$ cat src/rtl/dmg_dma_pkg.sv
// rtl/dmg_dma_pkg.sv - shared types, constants and page folding for the OAM DMA scheduler
package dmg_dma_pkg;

  typedef enum logic [1:0] {
    IDLE = 2'd0,
    ARM  = 2'd1,
    RUN  = 2'd2
  } dma_state_t;

  localparam int         DMA_LEN_DEF    = 160;
  localparam logic [7:0] VRAM_PAGE_LO   = 8'h80;
  localparam logic [7:0] VRAM_PAGE_HI   = 8'h9F;
  localparam logic [7:0] ECHO_PAGE_MASK = 8'h1F;
  localparam logic [7:0] ECHO_PAGE_BASE = 8'hC0;

  // Pages E0..FF mirror work RAM C0..DF when folding is enabled.
  function automatic logic [7:0] fold_page(input logic [7:0] page, input logic fold_en);
    if (fold_en && (page[7:5] == 3'b111)) begin
      return ECHO_PAGE_BASE | (page & ECHO_PAGE_MASK);
    end
    return page;
  endfunction

  function automatic logic is_vram_page(input logic [7:0] page);
    return (page >= VRAM_PAGE_LO) && (page <= VRAM_PAGE_HI);
  endfunction

endpackage

$ cat src/rtl/oam_dma_sched.sv
// rtl/oam_dma_sched.sv - OAM DMA sequencer: FF46 arm, per-M-cycle byte copy, bus steal
module oam_dma_sched
  import dmg_dma_pkg::*;
#(
  parameter int DMA_LEN   = DMA_LEN_DEF,
  parameter int ARM_MCYC  = 1,
  parameter int ECHO_FOLD = 1
) (
  input  logic        clk,
  input  logic        reset,
  input  logic        mcyc_en,
  input  logic        reg_wr,
  input  logic        reg_rd,
  input  logic [7:0]  cpu_d,
  output logic [7:0]  reg_q,
  input  logic [7:0]  bus_d,
  output logic [15:0] dma_a,
  output logic        dma_addr_ext,
  output logic        dma_addr_vram,
  output logic        oam_we,
  output logic [7:0]  oam_a,
  output logic [7:0]  oam_d,
  output logic        dma_busy
);

  localparam int         ACW      = (ARM_MCYC > 0) ? $clog2(ARM_MCYC + 1) : 1;
  localparam logic [ACW-1:0] ARM_INIT = ACW'(ARM_MCYC);
  localparam logic [ACW-1:0] ARM_ONE  = ACW'(1);
  localparam logic [7:0] LAST_IDX = 8'(DMA_LEN - 1);

  generate
    if (DMA_LEN < 1 || DMA_LEN > 256) begin : g_len_chk
      $error("oam_dma_sched: DMA_LEN must be in 1..256");
    end
    if (ARM_MCYC < 1) begin : g_arm_chk
      $error("oam_dma_sched: ARM_MCYC must be at least 1");
    end
  endgenerate

  dma_state_t     state, state_n;
  logic [7:0]     src, src_n;
  logic [7:0]     idx, idx_n;
  logic [ACW-1:0] arm_cnt, arm_cnt_n;
  logic           busy_hold, busy_hold_n;
  logic           wr_hit;
  logic           run;
  logic [7:0]     page;
  logic           unused_rd;

  // FF46 reads are pure readback; the strobe carries no state change.
  assign unused_rd = reg_rd;

  assign wr_hit = reg_wr && mcyc_en;
  assign run    = (state == RUN);
  assign page   = fold_page(src, ECHO_FOLD != 0);

  // State register and counters; reset wins over any same-clk M-cycle strobe.
  always_ff @(posedge clk) begin
    if (reset) begin
      state     <= IDLE;
      src       <= 8'h00;
      idx       <= 8'h00;
      arm_cnt   <= '0;
      busy_hold <= 1'b0;
    end else begin
      state     <= state_n;
      src       <= src_n;
      idx       <= idx_n;
      arm_cnt   <= arm_cnt_n;
      busy_hold <= busy_hold_n;
    end
  end

  // Next-state: arm on FF46 write, count down arm delay, step one byte per M-cycle.
  always_comb begin
    state_n     = state;
    src_n       = src;
    idx_n       = idx;
    arm_cnt_n   = arm_cnt;
    busy_hold_n = busy_hold;
    case (state)
      IDLE: begin
        if (wr_hit) begin
          src_n       = cpu_d;
          arm_cnt_n   = ARM_INIT;
          busy_hold_n = 1'b0;
          state_n     = ARM;
        end
      end
      ARM: begin
        if (wr_hit) begin
          src_n     = cpu_d;
          arm_cnt_n = ARM_INIT;
        end else if (mcyc_en) begin
          arm_cnt_n = arm_cnt - ARM_ONE;
          if (arm_cnt == ARM_ONE) begin
            state_n = RUN;
            idx_n   = 8'h00;
          end
        end
      end
      RUN: begin
        if (mcyc_en) begin
          idx_n = idx + 8'h01;
          if (wr_hit) begin
            // The byte closing this M-cycle is still written; the new copy starts from 0.
            src_n       = cpu_d;
            arm_cnt_n   = ARM_INIT;
            busy_hold_n = 1'b1;
            idx_n       = 8'h00;
            state_n     = ARM;
          end else if (idx == LAST_IDX) begin
            idx_n   = 8'h00;
            state_n = IDLE;
          end
        end
      end
      default: state_n = IDLE;
    endcase
  end

  assign reg_q         = src;
  assign dma_a         = run ? {page, idx} : 16'h0000;
  assign dma_addr_vram = run && is_vram_page(page);
  assign dma_addr_ext  = run && !is_vram_page(page);
  assign oam_we        = run && mcyc_en;
  assign oam_a         = oam_we ? idx : 8'h00;
  assign oam_d         = oam_we ? bus_d : 8'h00;
  assign dma_busy      = run || ((state == ARM) && busy_hold);

endmodule

$ cat config.mk
export PLATFORM = asap7
export DESIGN_NAME = oam_dma_sched
export DESIGN_NICKNAME = d
export VERILOG_FILES = /design/src/rtl/dmg_dma_pkg.sv /design/src/rtl/oam_dma_sched.sv
export SDC_FILE = /design/constraint.sdc
export NUM_CORES = 1
export LEC_CHECK = 0
export ABC_CLOCK_PERIOD_IN_PS = 240
export BUFFER_PORTS_ARGS = -buffer_cell BUFx2_ASAP7_75t_R
export CORE_MARGIN = 1
export CORE_UTILIZATION = 23
export CORNER = TC
export CTS_BUF_LIST = BUFx2_ASAP7_75t_R
export DETAILED_ROUTE_END_ITERATION = 12
export HOLD_SLACK_MARGIN = 6.0
export PLACE_DENSITY_LB_ADDON = 0.15
export REMOVE_ABC_BUFFERS = 1
export SLEW_MARGIN = 20
export SYNTH_ARGS = -nofsm -noshare
export SYNTH_HDL_FRONTEND = slang
export SYNTH_SLANG_ARGS = --single-unit
$ cat constraint.sdc
# times in ps, capacitances in fF
create_clock -name clk -period 240 [get_ports clk]
set_clock_uncertainty 5 [all_clocks]
set_input_delay 48 -clock clk [delete_from_list [all_inputs] [get_ports clk]]
set_output_delay 48 -clock clk [all_outputs]
set_load 10 [all_outputs]
# Yosys cells after proc, flatten, opt, wreduce, memory -nomap -nowiden
# Index checks and enable logic that the tools add are counted.
[op_classes]
add_sub_neg = 2
order_cmp = 2
eq_ne = 12
n_mux = 33
reduce_logical = 19
[op_table]
columns = ["operator", "n"]
rows = [
  ["$mux 8", 12],
  ["$pmux 8 s2", 2],
  ["$mux 16", 1],
  ["$mux 2", 7],
  ["$ne 2x2->1 const B", 6],
  ["$add 8x1->8 const B", 1],
  ["$eq 8x8->1 const B", 1],
  ["$ge 8x8->1 const B", 1],
  ["$le 8x8->1 const B", 1],
  ["$mux 1", 8],
  ["$logic_and 1x1->1", 6],
  ["$pmux 2 s3", 1],
  ["$reduce_and 6->1", 1],
  ["$reduce_bool 2->1", 3],
  ["$reduce_and 5->1", 1],
  ["$reduce_and 4->1", 1],
  ["$eq 3x3->1 const B", 1],
  ["$ne 3x2->1 const B", 1],
  ["$ne 3x3->1 const B", 1],
  ["$pmux 1 s3", 1],
  ["$reduce_and 3->1", 1],
  ["$reduce_bool 3->1", 1],
  ["$eq 2x1->1 const B", 1],
  ["$eq 2x2->1 const B", 1],
  ["other kinds (7)", 7],
]
[totals]
register_bits = 20
in_bits = 21
output_inout_bits = 44
elab_cells = 73

# Logic depth before layout (Yosys ltp)
# Gate-level depths: netlist (run 1).
[depth]
depth_word = 7
ltp_mapped = 7
depth_no_buf = 5

# Least setup slack after synthesis (run 1)
# OpenSTA, ideal clock, no wires.
[synth_timing]
path_type = "register to output"
startpoint = "register state[0]"
endpoint = "output port oam_a[0]"
arrival_ps = 209.3
required_ps = 187.0
slack_ps = -22.3
stages_incl_launch_ff = 6
path_buffers = 2
path_cell_list = "DFFHQNx1 BUFx3 INVx1 OR3x1 BUFx3 NOR2x1"
[synth_between]
elab_chain_cells = 3
[synth_lines]
columns = ["item", "line_no", "source"]
rows = [
  ["start: declaration", "oam_dma_sched.sv:40", "dma_state_t state, state_n;"],
  ["start signal: assignment", "oam_dma_sched.sv:66", "state <= state_n;"],
  ["$eq 2x2->1", "oam_dma_sched.sv:54", "assign run = (state == RUN);"],
  ["$logic_and 1x1->1", "oam_dma_sched.sv:126", "assign oam_we = run && mcyc_en;"],
  ["$mux 8", "oam_dma_sched.sv:127", "assign oam_a = oam_we ? idx : 8'h00;"],
  ["end: declaration", "oam_dma_sched.sv:21", "output logic [7:0] oam_a,"],
]
# No other way between the ends.

# Final worst setup path (run 1)
[layout_timing]
startpoint = "register state[0]"
endpoint = "output port oam_a[6]"
# Same word-level chain as after synthesis.

==> results of run 1 <==
==> area by class of cell <==
class                      count  area, um2  area share [%]
clock buffer                   3      0.219           0.668
inverter                      18      0.889            2.72
multi-input combinational    106       11.7            35.9
sequential                    20       5.83            17.8
tap                           66       1.92            5.88
timing repair buffer         107       12.1            37.0
==> state kept, by name, indices dropped and copies added (netlist names) <==
signal	count
busy_hold	1
arm_cnt	1
idx	8
state	2
reg_q	8
==> power by group through the flow <==
| stage | Combinational, mW | Clock (mW) | Sequential (mW) |
|---|---|---|---|
| 6_report | 0.0530 | 0.0451 | 0.105 |
| 3_3_place_gp | 0.0479 | 0 | 0.109 |
| 2_1_floorplan | 0.0264 | 0 | 0.110 |
| 3_5_place_dp | 0.0479 | 0 | 0.109 |
| 4_1_cts | 0.0529 | 0.0455 | 0.105 |
| 5_1_grt | 0.0551 | 0.0489 | 0.105 |
==> repair_timing <==
item / in CTS / in global routing
setup buffers: 9 / 2
pin swaps: 19 / 8
gates resized for setup: 138 / 6
endpoints found under the setup margin: 41 / 43
cloned: 1 / 0
==> cells in the final DEF (no fill, tap or decap) <==
cell	Yosys	layout
INVx1	17	14
XOR2x2	1	1
OR3x1	6	6
INVx3	0	1
OR3x2	1	1
AO21x2	1	2
AOI21x1	3	3
OA21x2	3	3
NOR2x1	17	7
BUFx6f	3	48
AO221x1	1	1
OR4x1	1	1
AND3x4	0	1
AO21x1	3	2
INVx4	1	1
AND2x4	1	4
AND5x1	1	1
AND3x2	2	2
OA222x2	1	1
OR2x2	2	2
OA211x2	12	12
NAND2x2	0	1
BUFx12f	0	2
OR5x1	2	2
DFFHQNx1	20	20
NOR3x1	3	3
NAND2x1	12	11
NOR2x2	0	10
BUFx3	3	30
BUFx2	8	30
AND3x1	19	18
AOI211x1	1	1
AO33x2	1	1
AND2x2	3	1
INVx2	0	2
OAI21x1	8	8
==> how the worst max path moves through the flow <==
stage                               end  slack (ps)                  start
global placement    idx[1]$_SDFFE_PP0P_         -11    idx[1]$_SDFFE_PP0P_
global route                   oam_a[3]         -62  state[0]$_SDFFE_PP0P_
detailed placement  idx[1]$_SDFFE_PP0P_         -12  state[0]$_SDFFE_PP0P_
finish                         oam_a[6]         -51  state[0]$_SDFFE_PP0P_
floorplan           idx[2]$_SDFFE_PP0P_        -107  state[0]$_SDFFE_PP0P_
CTS                            oam_a[7]         -52  state[0]$_SDFFE_PP0P_
==> cell families (layout without fill, tap and decap cells) <==
kind of cell	after synthesis	after routing	synth area share, %
buffers and inverters	33	128	11.9
AND/OR/NAND/NOR	70	71	34.9
AO/OA/AOI/OAI	34	34	21.3
flip-flops	20	20	31.1
XOR/XNOR	1	1	0.855
==> routing by layer <==
layer | GRT usage, % | vias to the layer above | routed length, um
M1 | - | 731 | -
M5 | 1.77 | 0 | 24
M3 | 10.5 | 91 | 240
M4 | 2.92 | 31 | 45
M6 | 0 | 0 | 0
M7 | 0 | - | 0
M2 | 11.0 | 930 | 207
==> through the flow <==
step | setup TNS [ps] | hold slack, ps | area (um2) | util, % | instances
floorplan | -2024 | 38.7 | 17.4 | - | 143
global placement | -75.7 | 62.2 | 27.1 | 34.0 | 306
detailed placement | -90.9 | 61.6 | 27.1 | 34.0 | 306
CTS | -1542 | 12.3 | 32.4 | 40.6 | 319
global route | -1972 | 12.0 | 32.7 | 41.0 | 320
finish | -1578 | 12.5 | 32.7 | 41.0 | 320
==> worst register-to-register path, delay by kind of cell (launching register included) <==
family | cells | stage delay, ps
flip-flops | 1 | 73
buffers and inverters | 4 | 89
AND/OR/NAND/NOR | 2 | 32
AO/OA/AOI/OAI | 2 | 70
==> impl_metrics.yaml, run 1 <==
outcome:
  status: "complete, but fails checks"
  violations: "negative setup slack"
finish:
  nFillCells: 415
  antenna_cells: 0
  drive_above_1_share_pct: 61.4
  layout.nets: 277
  area_growth_pct: 74.4
synthesis:
  synthTopCellsByArea: "DFFHQNx1 (31%), AND3x1 (8.9%), NOR2x1 (7.9%)"
  synth_most_common_cell: "DFFHQNx1"
  yosys_warnings: 1
  synth_cell_types: 31
  yosys-top-cells-count: "DFFHQNx1 (20), AND3x1 (19), INVx1 (17), NOR2x1 (17)"
  syn_inst: 158
  yosysTopAreaCell: "DFFHQNx1"
  async_flop_share_pct: 0
  synthFlopType: "DFFHQNx1"
  avgSynthCellArea_um2: 0.119
  ys_ff_latch: 20
  synth_top_area_share_pct: 31.1
  yosysSeqAreaShare_pct: 31.1
  synthesis.area_um2: 18.8
min_path:
  hold_end: "idx[4]$_SDFFE_PP0P_"
  min_path_type: "input pin to register"
  min_path_cells: 2
  hold_path.startpoint: "reset"
cts:
  numCtsBuffers: 3
  clk_latency_ps: 48
  clk_path_buf_depth: 2
  cts_tree: "done"
  clk_pin_slew_worst_paths_ps: 37
  cts_hold_buf: 0
  clock-root-buffer: "BUFx2"
  h-tree-depth: 1
  clock_sinks: 20
job:
  maxCapViolations: 0
critical_path:
  max_stage_delay_ps: 67
  crit_type: "register to output pin"
  crit_path_end_kind: "output pin"
  cpMaxStageDelayCell: "DFFHQNx1"
  crit_required_ps: 187
  path_buf_inv: 3
  path_delay_family: "buffers and inverters"
  critPathMaxFanout: 7
  r2r_cells: 8
  rrSetupSlack_ps: -26
  crit_top_cell: "BUFx6f"
  r2r_end: "idx[1]$_SDFFE_PP0P_"
  arrival_ps: 238
  rr_startpoint: "state[1]$_SDFFE_PP0P_"
  path_cells: "INVx1, OR3x1, BUFx6f, NOR2x1, BUFx6f"
  worstSetupStartpointType: "register"
  path_depth: 5
power_and_ir_drop:
  p_per_area_mw_per_mm2: 6200
  leakage_nw: 44.2
  pwr-share-clk_pct: 22.2
  peakVddDrop_mv: 1.90
  seq_power_share_pct: 51.7
  switching_share_pct: 32.1
  p_int_mw: 0.138
  power_mw: 0.203
  comb_power_share_pct: 26.1
  p_sw_mw: 0.0651
die:
  rows: 33
  initial_core_util_pct: 23.5
  dieArea_um2: 122
  core_um2: 79.9
  die_h_um: 11.0
  io_pins: 65
  die_x_um: 11.0
placed_design:
  place.gp.congestion: 0.548
  place_hpwl_um: 406
  pre_cts_ws_ps: -12.2
  io_buffers: 63
global_routing:
  grt_pass1_vias: 1814
  grt_pass1_wl_um: 851
  grt_util_all_layers_pct: 5.36
  overflow: 0
  grt_max_degree: 17
timing:
  rsz0062_at_grt: "true"
  post-route-min-period_ps: 291
  post-route-period-util_pct: 121
  slew_viol_final: 0
  worst_pin_slew_ps: 51.9
  final_hold_viol_count: 0
  relSlewSlack_pct: 83.8
  setup_viol_count_final: 43
  max_freq_ghz: 3.43
  setup_ws_ps: -51.5
detailed_routing:
  avgViaCountPerCell: 5.57
  wl_um: 517
  postRouteAntennaNets: 0
  wl_per_cell_um: 1.62
  vias: 1783
  first_pass_iters: 3
  drc: 0
  drtIter0Drc: 25
No activity file was read; power rests on OpenSTA's default activity.
==> inputs of run 2 (changes only) <==
--- a/config.mk
+++ b/config.mk
@@ -15,6 +15,7 @@
 export HOLD_SLACK_MARGIN = 6.0
 export PLACE_DENSITY_LB_ADDON = 0.15
 export REMOVE_ABC_BUFFERS = 1
+export SKIP_LAST_GASP = 1
 export SLEW_MARGIN = 20
 export SYNTH_ARGS = -nofsm -noshare
 export SYNTH_HDL_FRONTEND = slang
==> impl_metrics.yaml, run 2 (synthesis gave the netlist of run 1 again) <==
critical_path:
  path_buf_inv: 3
  worstSetupStartpointType: "register"
  path_cells: "INVx1, OR3x1, BUFx6f, NOR2x1, BUFx6f"
  crit_type: "register to output pin"
  critPathMaxFanout: 7
  arrival_ps: 238
  crit_required_ps: 187
  cpMaxStageDelayCell: "DFFHQNx1"
  max_stage_delay_ps: 67
  rrSetupSlack_ps: -26
  crit_top_cell: "BUFx6f"
  path_delay_family: "buffers and inverters"
  crit_path_end_kind: "output pin"
global_routing:
  grt_pass1_vias: 1818
  grt_max_degree: 17
  grt_pass1_wl_um: 851
  grt_util_all_layers_pct: 5.37
  overflow: 0
cts:
  h-tree-depth: 1
  clock-root-buffer: "BUFx2"
  clk_pin_slew_worst_paths_ps: 36
  cts_tree: "done"
  clock_sinks: 20
  cts_hold_buf: 0
  clk_latency_ps: 48
  numCtsBuffers: 3
  clk_path_buf_depth: 2
finish:
  layout.nets: 277
  nFillCells: 418
  area_growth_pct: 73.7
  layout.cells.non_filler: 320
  drive_above_1_share_pct: 61.0
  mostFrequentLayoutCells: "BUFx6f (47), BUFx3 (31), BUFx2 (30), DFFHQNx1 (20), AND3x1 (18)"
  final_common_cell: "BUFx6f"
  antenna_cells: 0
die:
  core_um2: 79.9
  io_pins: 65
  dieArea_um2: 122
  die_x_um: 11.0
  rows: 33
  initial_core_util_pct: 23.5
  die_h_um: 11.0
timing:
  tns_ps: -1581
  final_hold_viol_count: 0
  max_freq_ghz: 3.43
  hold_slack_ps: 12.4
  setup_viol_count_final: 43
  setup_ws_ps: -51.4
  worst_pin_slew_ps: 51.9
  relSlewSlack_pct: 83.8
  post-route-period-util_pct: 121
  post-route-min-period_ps: 291
  slew_viol_final: 0
  rsz0062_at_grt: "true"
detailed_routing:
  postRouteAntennaNets: 0
  drtIter0Drc: 24
  wl_per_cell_um: 1.62
  wl_um: 518
  drc: 0
  avgViaCountPerCell: 5.53
  first_pass_iters: 3
  vias: 1768
outcome:
  violations: "negative setup slack"
  status: "complete, but fails checks"
placed_design:
  place.gp.congestion: 0.548
  io_buffers: 63
  place_inst: 306
  place_hpwl_um: 406
  pre_cts_ws_ps: -12.2
power_and_ir_drop:
  p_per_area_mw_per_mm2: 6210
  seq_power_share_pct: 51.8
  pwr-share-clk_pct: 22.2
  comb_power_share_pct: 26.0
  p_int_mw: 0.138
  leakage_nw: 43.9
  peakVddDrop_mv: 1.90
  p_sw_mw: 0.0648
  power_mw: 0.203
  switching_share_pct: 32.0
min_path:
  min_path_type: "input pin to register"
job:
  maxCapViolations: 0
## run 2: cell types whose count changed in the layout (fill, tap and decap cells not counted)
| cell | before | now |
|---|---|---|
| BUFx6f | 48 | 47 |
| NOR2x1 | 7 | 8 |
| NOR2x2 | 10 | 9 |
| BUFx3 | 30 | 31 |
## run 2: through the flow
stage               cell area [um2]  util, %
detailed placement             27.1     34.0
global placement               27.1     34.0
global route                   32.6     40.8
floorplan                      17.4        -
finish                         32.6     40.8
CTS                            32.3     40.4
## run 2: final cells by class
class	instances	area (um2)	area share, %
repair buffers	107	12.1	37.0
multi-input cells	106	11.7	35.8
flip-flops and latches	20	5.83	17.9
well taps	66	1.92	5.90
inverters	18	0.889	2.73
clock buffers	3	0.219	0.671
## run 2: worst paths after layout
path                         start                   to  depth (start not counted)
min reg2reg    idx[4]$_SDFFE_PP0P_  idx[4]$_SDFFE_PP0P_                          1
min                          reset  idx[4]$_SDFFE_PP0P_                          2
max          state[0]$_SDFFE_PP0P_             oam_a[6]                          5
max reg2reg  state[1]$_SDFFE_PP0P_  idx[1]$_SDFFE_PP0P_                          8
## run 2: layer usage
layer / part of all wire (%) / wire length [um] / track usage [%] / vias to the layer above
M6: 0 / 0 / 0 / 0
M7: 0 / 0 / 0 / -
M3: 46 / 240 / 10.5 / 87
M5: 4.6 / 24 / 1.77 / 0
M4: 8.7 / 45 / 2.92 / 31
M2: 40 / 207 / 11.0 / 919
M1: - / - / - / 731
## run 2: power groups by stage
stage	logic [mW]	registers, mW	clock network, mW
6_report	0.0527	0.105	0.0451
3_3_place_gp	0.0479	0.109	0
5_1_grt	0.0549	0.105	0.0489
2_1_floorplan	0.0264	0.110	0
4_1_cts	0.0527	0.105	0.0455
3_5_place_dp	0.0479	0.109	0
## run 2: repair_timing
| action | in CTS | in global routing |
|---|---|---|
| setup endpoints to repair | 41 | 43 |
| gates cloned | 1 | 0 |
| setup buffers | 9 | 1 |
| hold endpoints to repair | 0 | 0 |
| gates resized for setup | 135 | 7 |
| pin swaps | 17 | 8 |
==> inputs of run 3 (changes only) <==
--- a/config.mk
+++ b/config.mk
@@ -6,12 +6,12 @@
 export NUM_CORES = 1
 export LEC_CHECK = 0
 export ABC_CLOCK_PERIOD_IN_PS = 240
-export BUFFER_PORTS_ARGS = -buffer_cell BUFx2_ASAP7_75t_R
 export CORE_MARGIN = 1
 export CORE_UTILIZATION = 23
 export CORNER = TC
 export CTS_BUF_LIST = BUFx2_ASAP7_75t_R
 export DETAILED_ROUTE_END_ITERATION = 12
+export DONT_BUFFER_PORTS = 1
 export HOLD_SLACK_MARGIN = 6.0
 export PLACE_DENSITY_LB_ADDON = 0.15
 export REMOVE_ABC_BUFFERS = 1
==> impl_metrics.yaml, run 3 (synthesis gave the netlist of run 1 again) <==
outcome:
  violations: "negative setup slack"
  status: "complete, but fails checks"
power_and_ir_drop:
  p_per_area_mw_per_mm2: 6420
  power_mw: 0.205
  leakage_nw: 43.2
  peakVddDrop_mv: 2.16
timing:
  worst_pin_slew_ps: 56.1
  setup_ws_ps: -56.6
  slew_viol_final: 0
  hold_slack_ps: 7.91
  max_freq_ghz: 3.37
  setup_viol_count_final: 43
  post-route-period-util_pct: 124
  final_hold_viol_count: 0
  rsz0062_at_grt: "true"
  relSlewSlack_pct: 82.5
  post-route-min-period_ps: 297
global_routing:
  grt_util_all_layers_pct: 5.38
  grt_pass1_vias: 1795
  overflow: 0
  grt_pass1_wl_um: 847
  grt_max_degree: 17
critical_path:
  crit_required_ps: 187
  crit_type: "register to output pin"
  worstSetupStartpointType: "register"
  r2r_cells: 10
  critPathMaxFanout: 7
  arrival_ps: 244
  crit_path_end_kind: "output pin"
detailed_routing:
  avgViaCountPerCell: 5.62
  m3WireLength_um: 255
  first_pass_iters: 3
  drtIter0Drc: 30
  wl_m4_um: 54
  m2_length_um: 208
  vias: 1758
  wl_per_cell_um: 1.73
  postRouteAntennaNets: 0
  wl_um: 540
  drc: 0
die:
  initial_core_util_pct: 23.5
  core_um2: 79.9
  die_x_um: 11.0
  io_pins: 65
  rows: 33
  dieArea_um2: 122
  die_h_um: 11.0
placed_design:
  io_buffers: 0
  place_hpwl_um: 403
  place.gp.congestion: 0.546
  placed_cell_area_um2: 27.7
  pre_cts_ws_ps: -9.63
finish:
  antenna_cells: 0
  mostFrequentLayoutCells: "BUFx6f (48), BUFx3 (36), DFFHQNx1 (20), AND3x1 (19), INVx1 (17)"
  layout.nets: 269
  area_growth_pct: 70.1
  drive_above_1_share_pct: 58.3
  fin_area_um2: 31.9
  final_common_cell: "BUFx6f"
cts:
  numCtsBuffers: 3
  clk_latency_ps: 49
  clk_pin_slew_worst_paths_ps: 38
  clk_path_buf_depth: 2
  clock-root-buffer: "BUFx2"
  clock_sinks: 20
  cts_tree: "done"
  h-tree-depth: 1
min_path:
  min_path_cells: 2
  min_path_type: "input pin to register"
job:
  maxCapViolations: 0
run 3: metrics by stage:
step / util [%] / instances / setup TNS [ps]
after floorplan: - / 143 / -2024
after global placement: 34.7 / 280 / -89.7
after detailed placement: 34.7 / 280 / -95.2
after CTS: 38.8 / 307 / -1921
after global routing: 40.0 / 313 / -2376
final: 40.0 / 313 / -1977
run 3: final timing paths:
path                                             from             endpoint  slack [ps]
worst max-delay path            state[1]$_SDFFE_PP0P_             dma_a[1]         -57
worst max register to register  state[1]$_SDFFE_PP0P_  idx[1]$_SDFFE_PP0P_         -36
worst min register to register    idx[5]$_SDFFE_PP0P_  idx[5]$_SDFFE_PP0P_          67
worst min-delay path                            reset  idx[2]$_SDFFE_PP0P_           8
run 3: cell type report:
class / count / area, um2
Timing Repair Buffer: 99 / 11.5
Clock buffer: 3 / 0.219
Inverter: 18 / 0.831
Fill cell: 417 / 48.0
Sequential cell: 20 / 5.83
Tap cell: 66 / 1.92
Multi-Input combinational cell: 106 / 11.6
Clock inverter: 1 / 0.0729
run 3: metal layers:
layer	part of all wire (%)	global-route usage [%]	vias up
M1	-	-	716
M2	39	10.7	913
M3	47	11.0	100
M4	10	2.96	29
M5	4.3	1.54	0
M6	0	0	0
M7	0	0	-
run 3: report_power, final:
| group | leakage [nW] | internal, mW | switching, mW |
|---|---|---|---|
| clock network | 0.281 | 0.0148 | 0.0338 |
| registers | 4.44 | 0.102 | 0.00291 |
| logic | 38.4 | 0.0226 | 0.0288 |
run 3: repair_timing:
action	4_1_cts	5_1_grt
gates cloned	2	1
hold buffers	11	2
gates resized for setup	29	8
pin swaps	16	6
setup buffers	10	4
setup endpoints to repair	43	51
hold endpoints to repair	12	2
run 3: worst max-delay path, stage by stage, from the launching register on:
cell	delay [ps]
DFFHQNx1	61
BUFx3	23
INVx4	9
BUFx6f	19
NAND2x2	15
BUFx6f	28
NOR2x2	13
BUFx6f	23
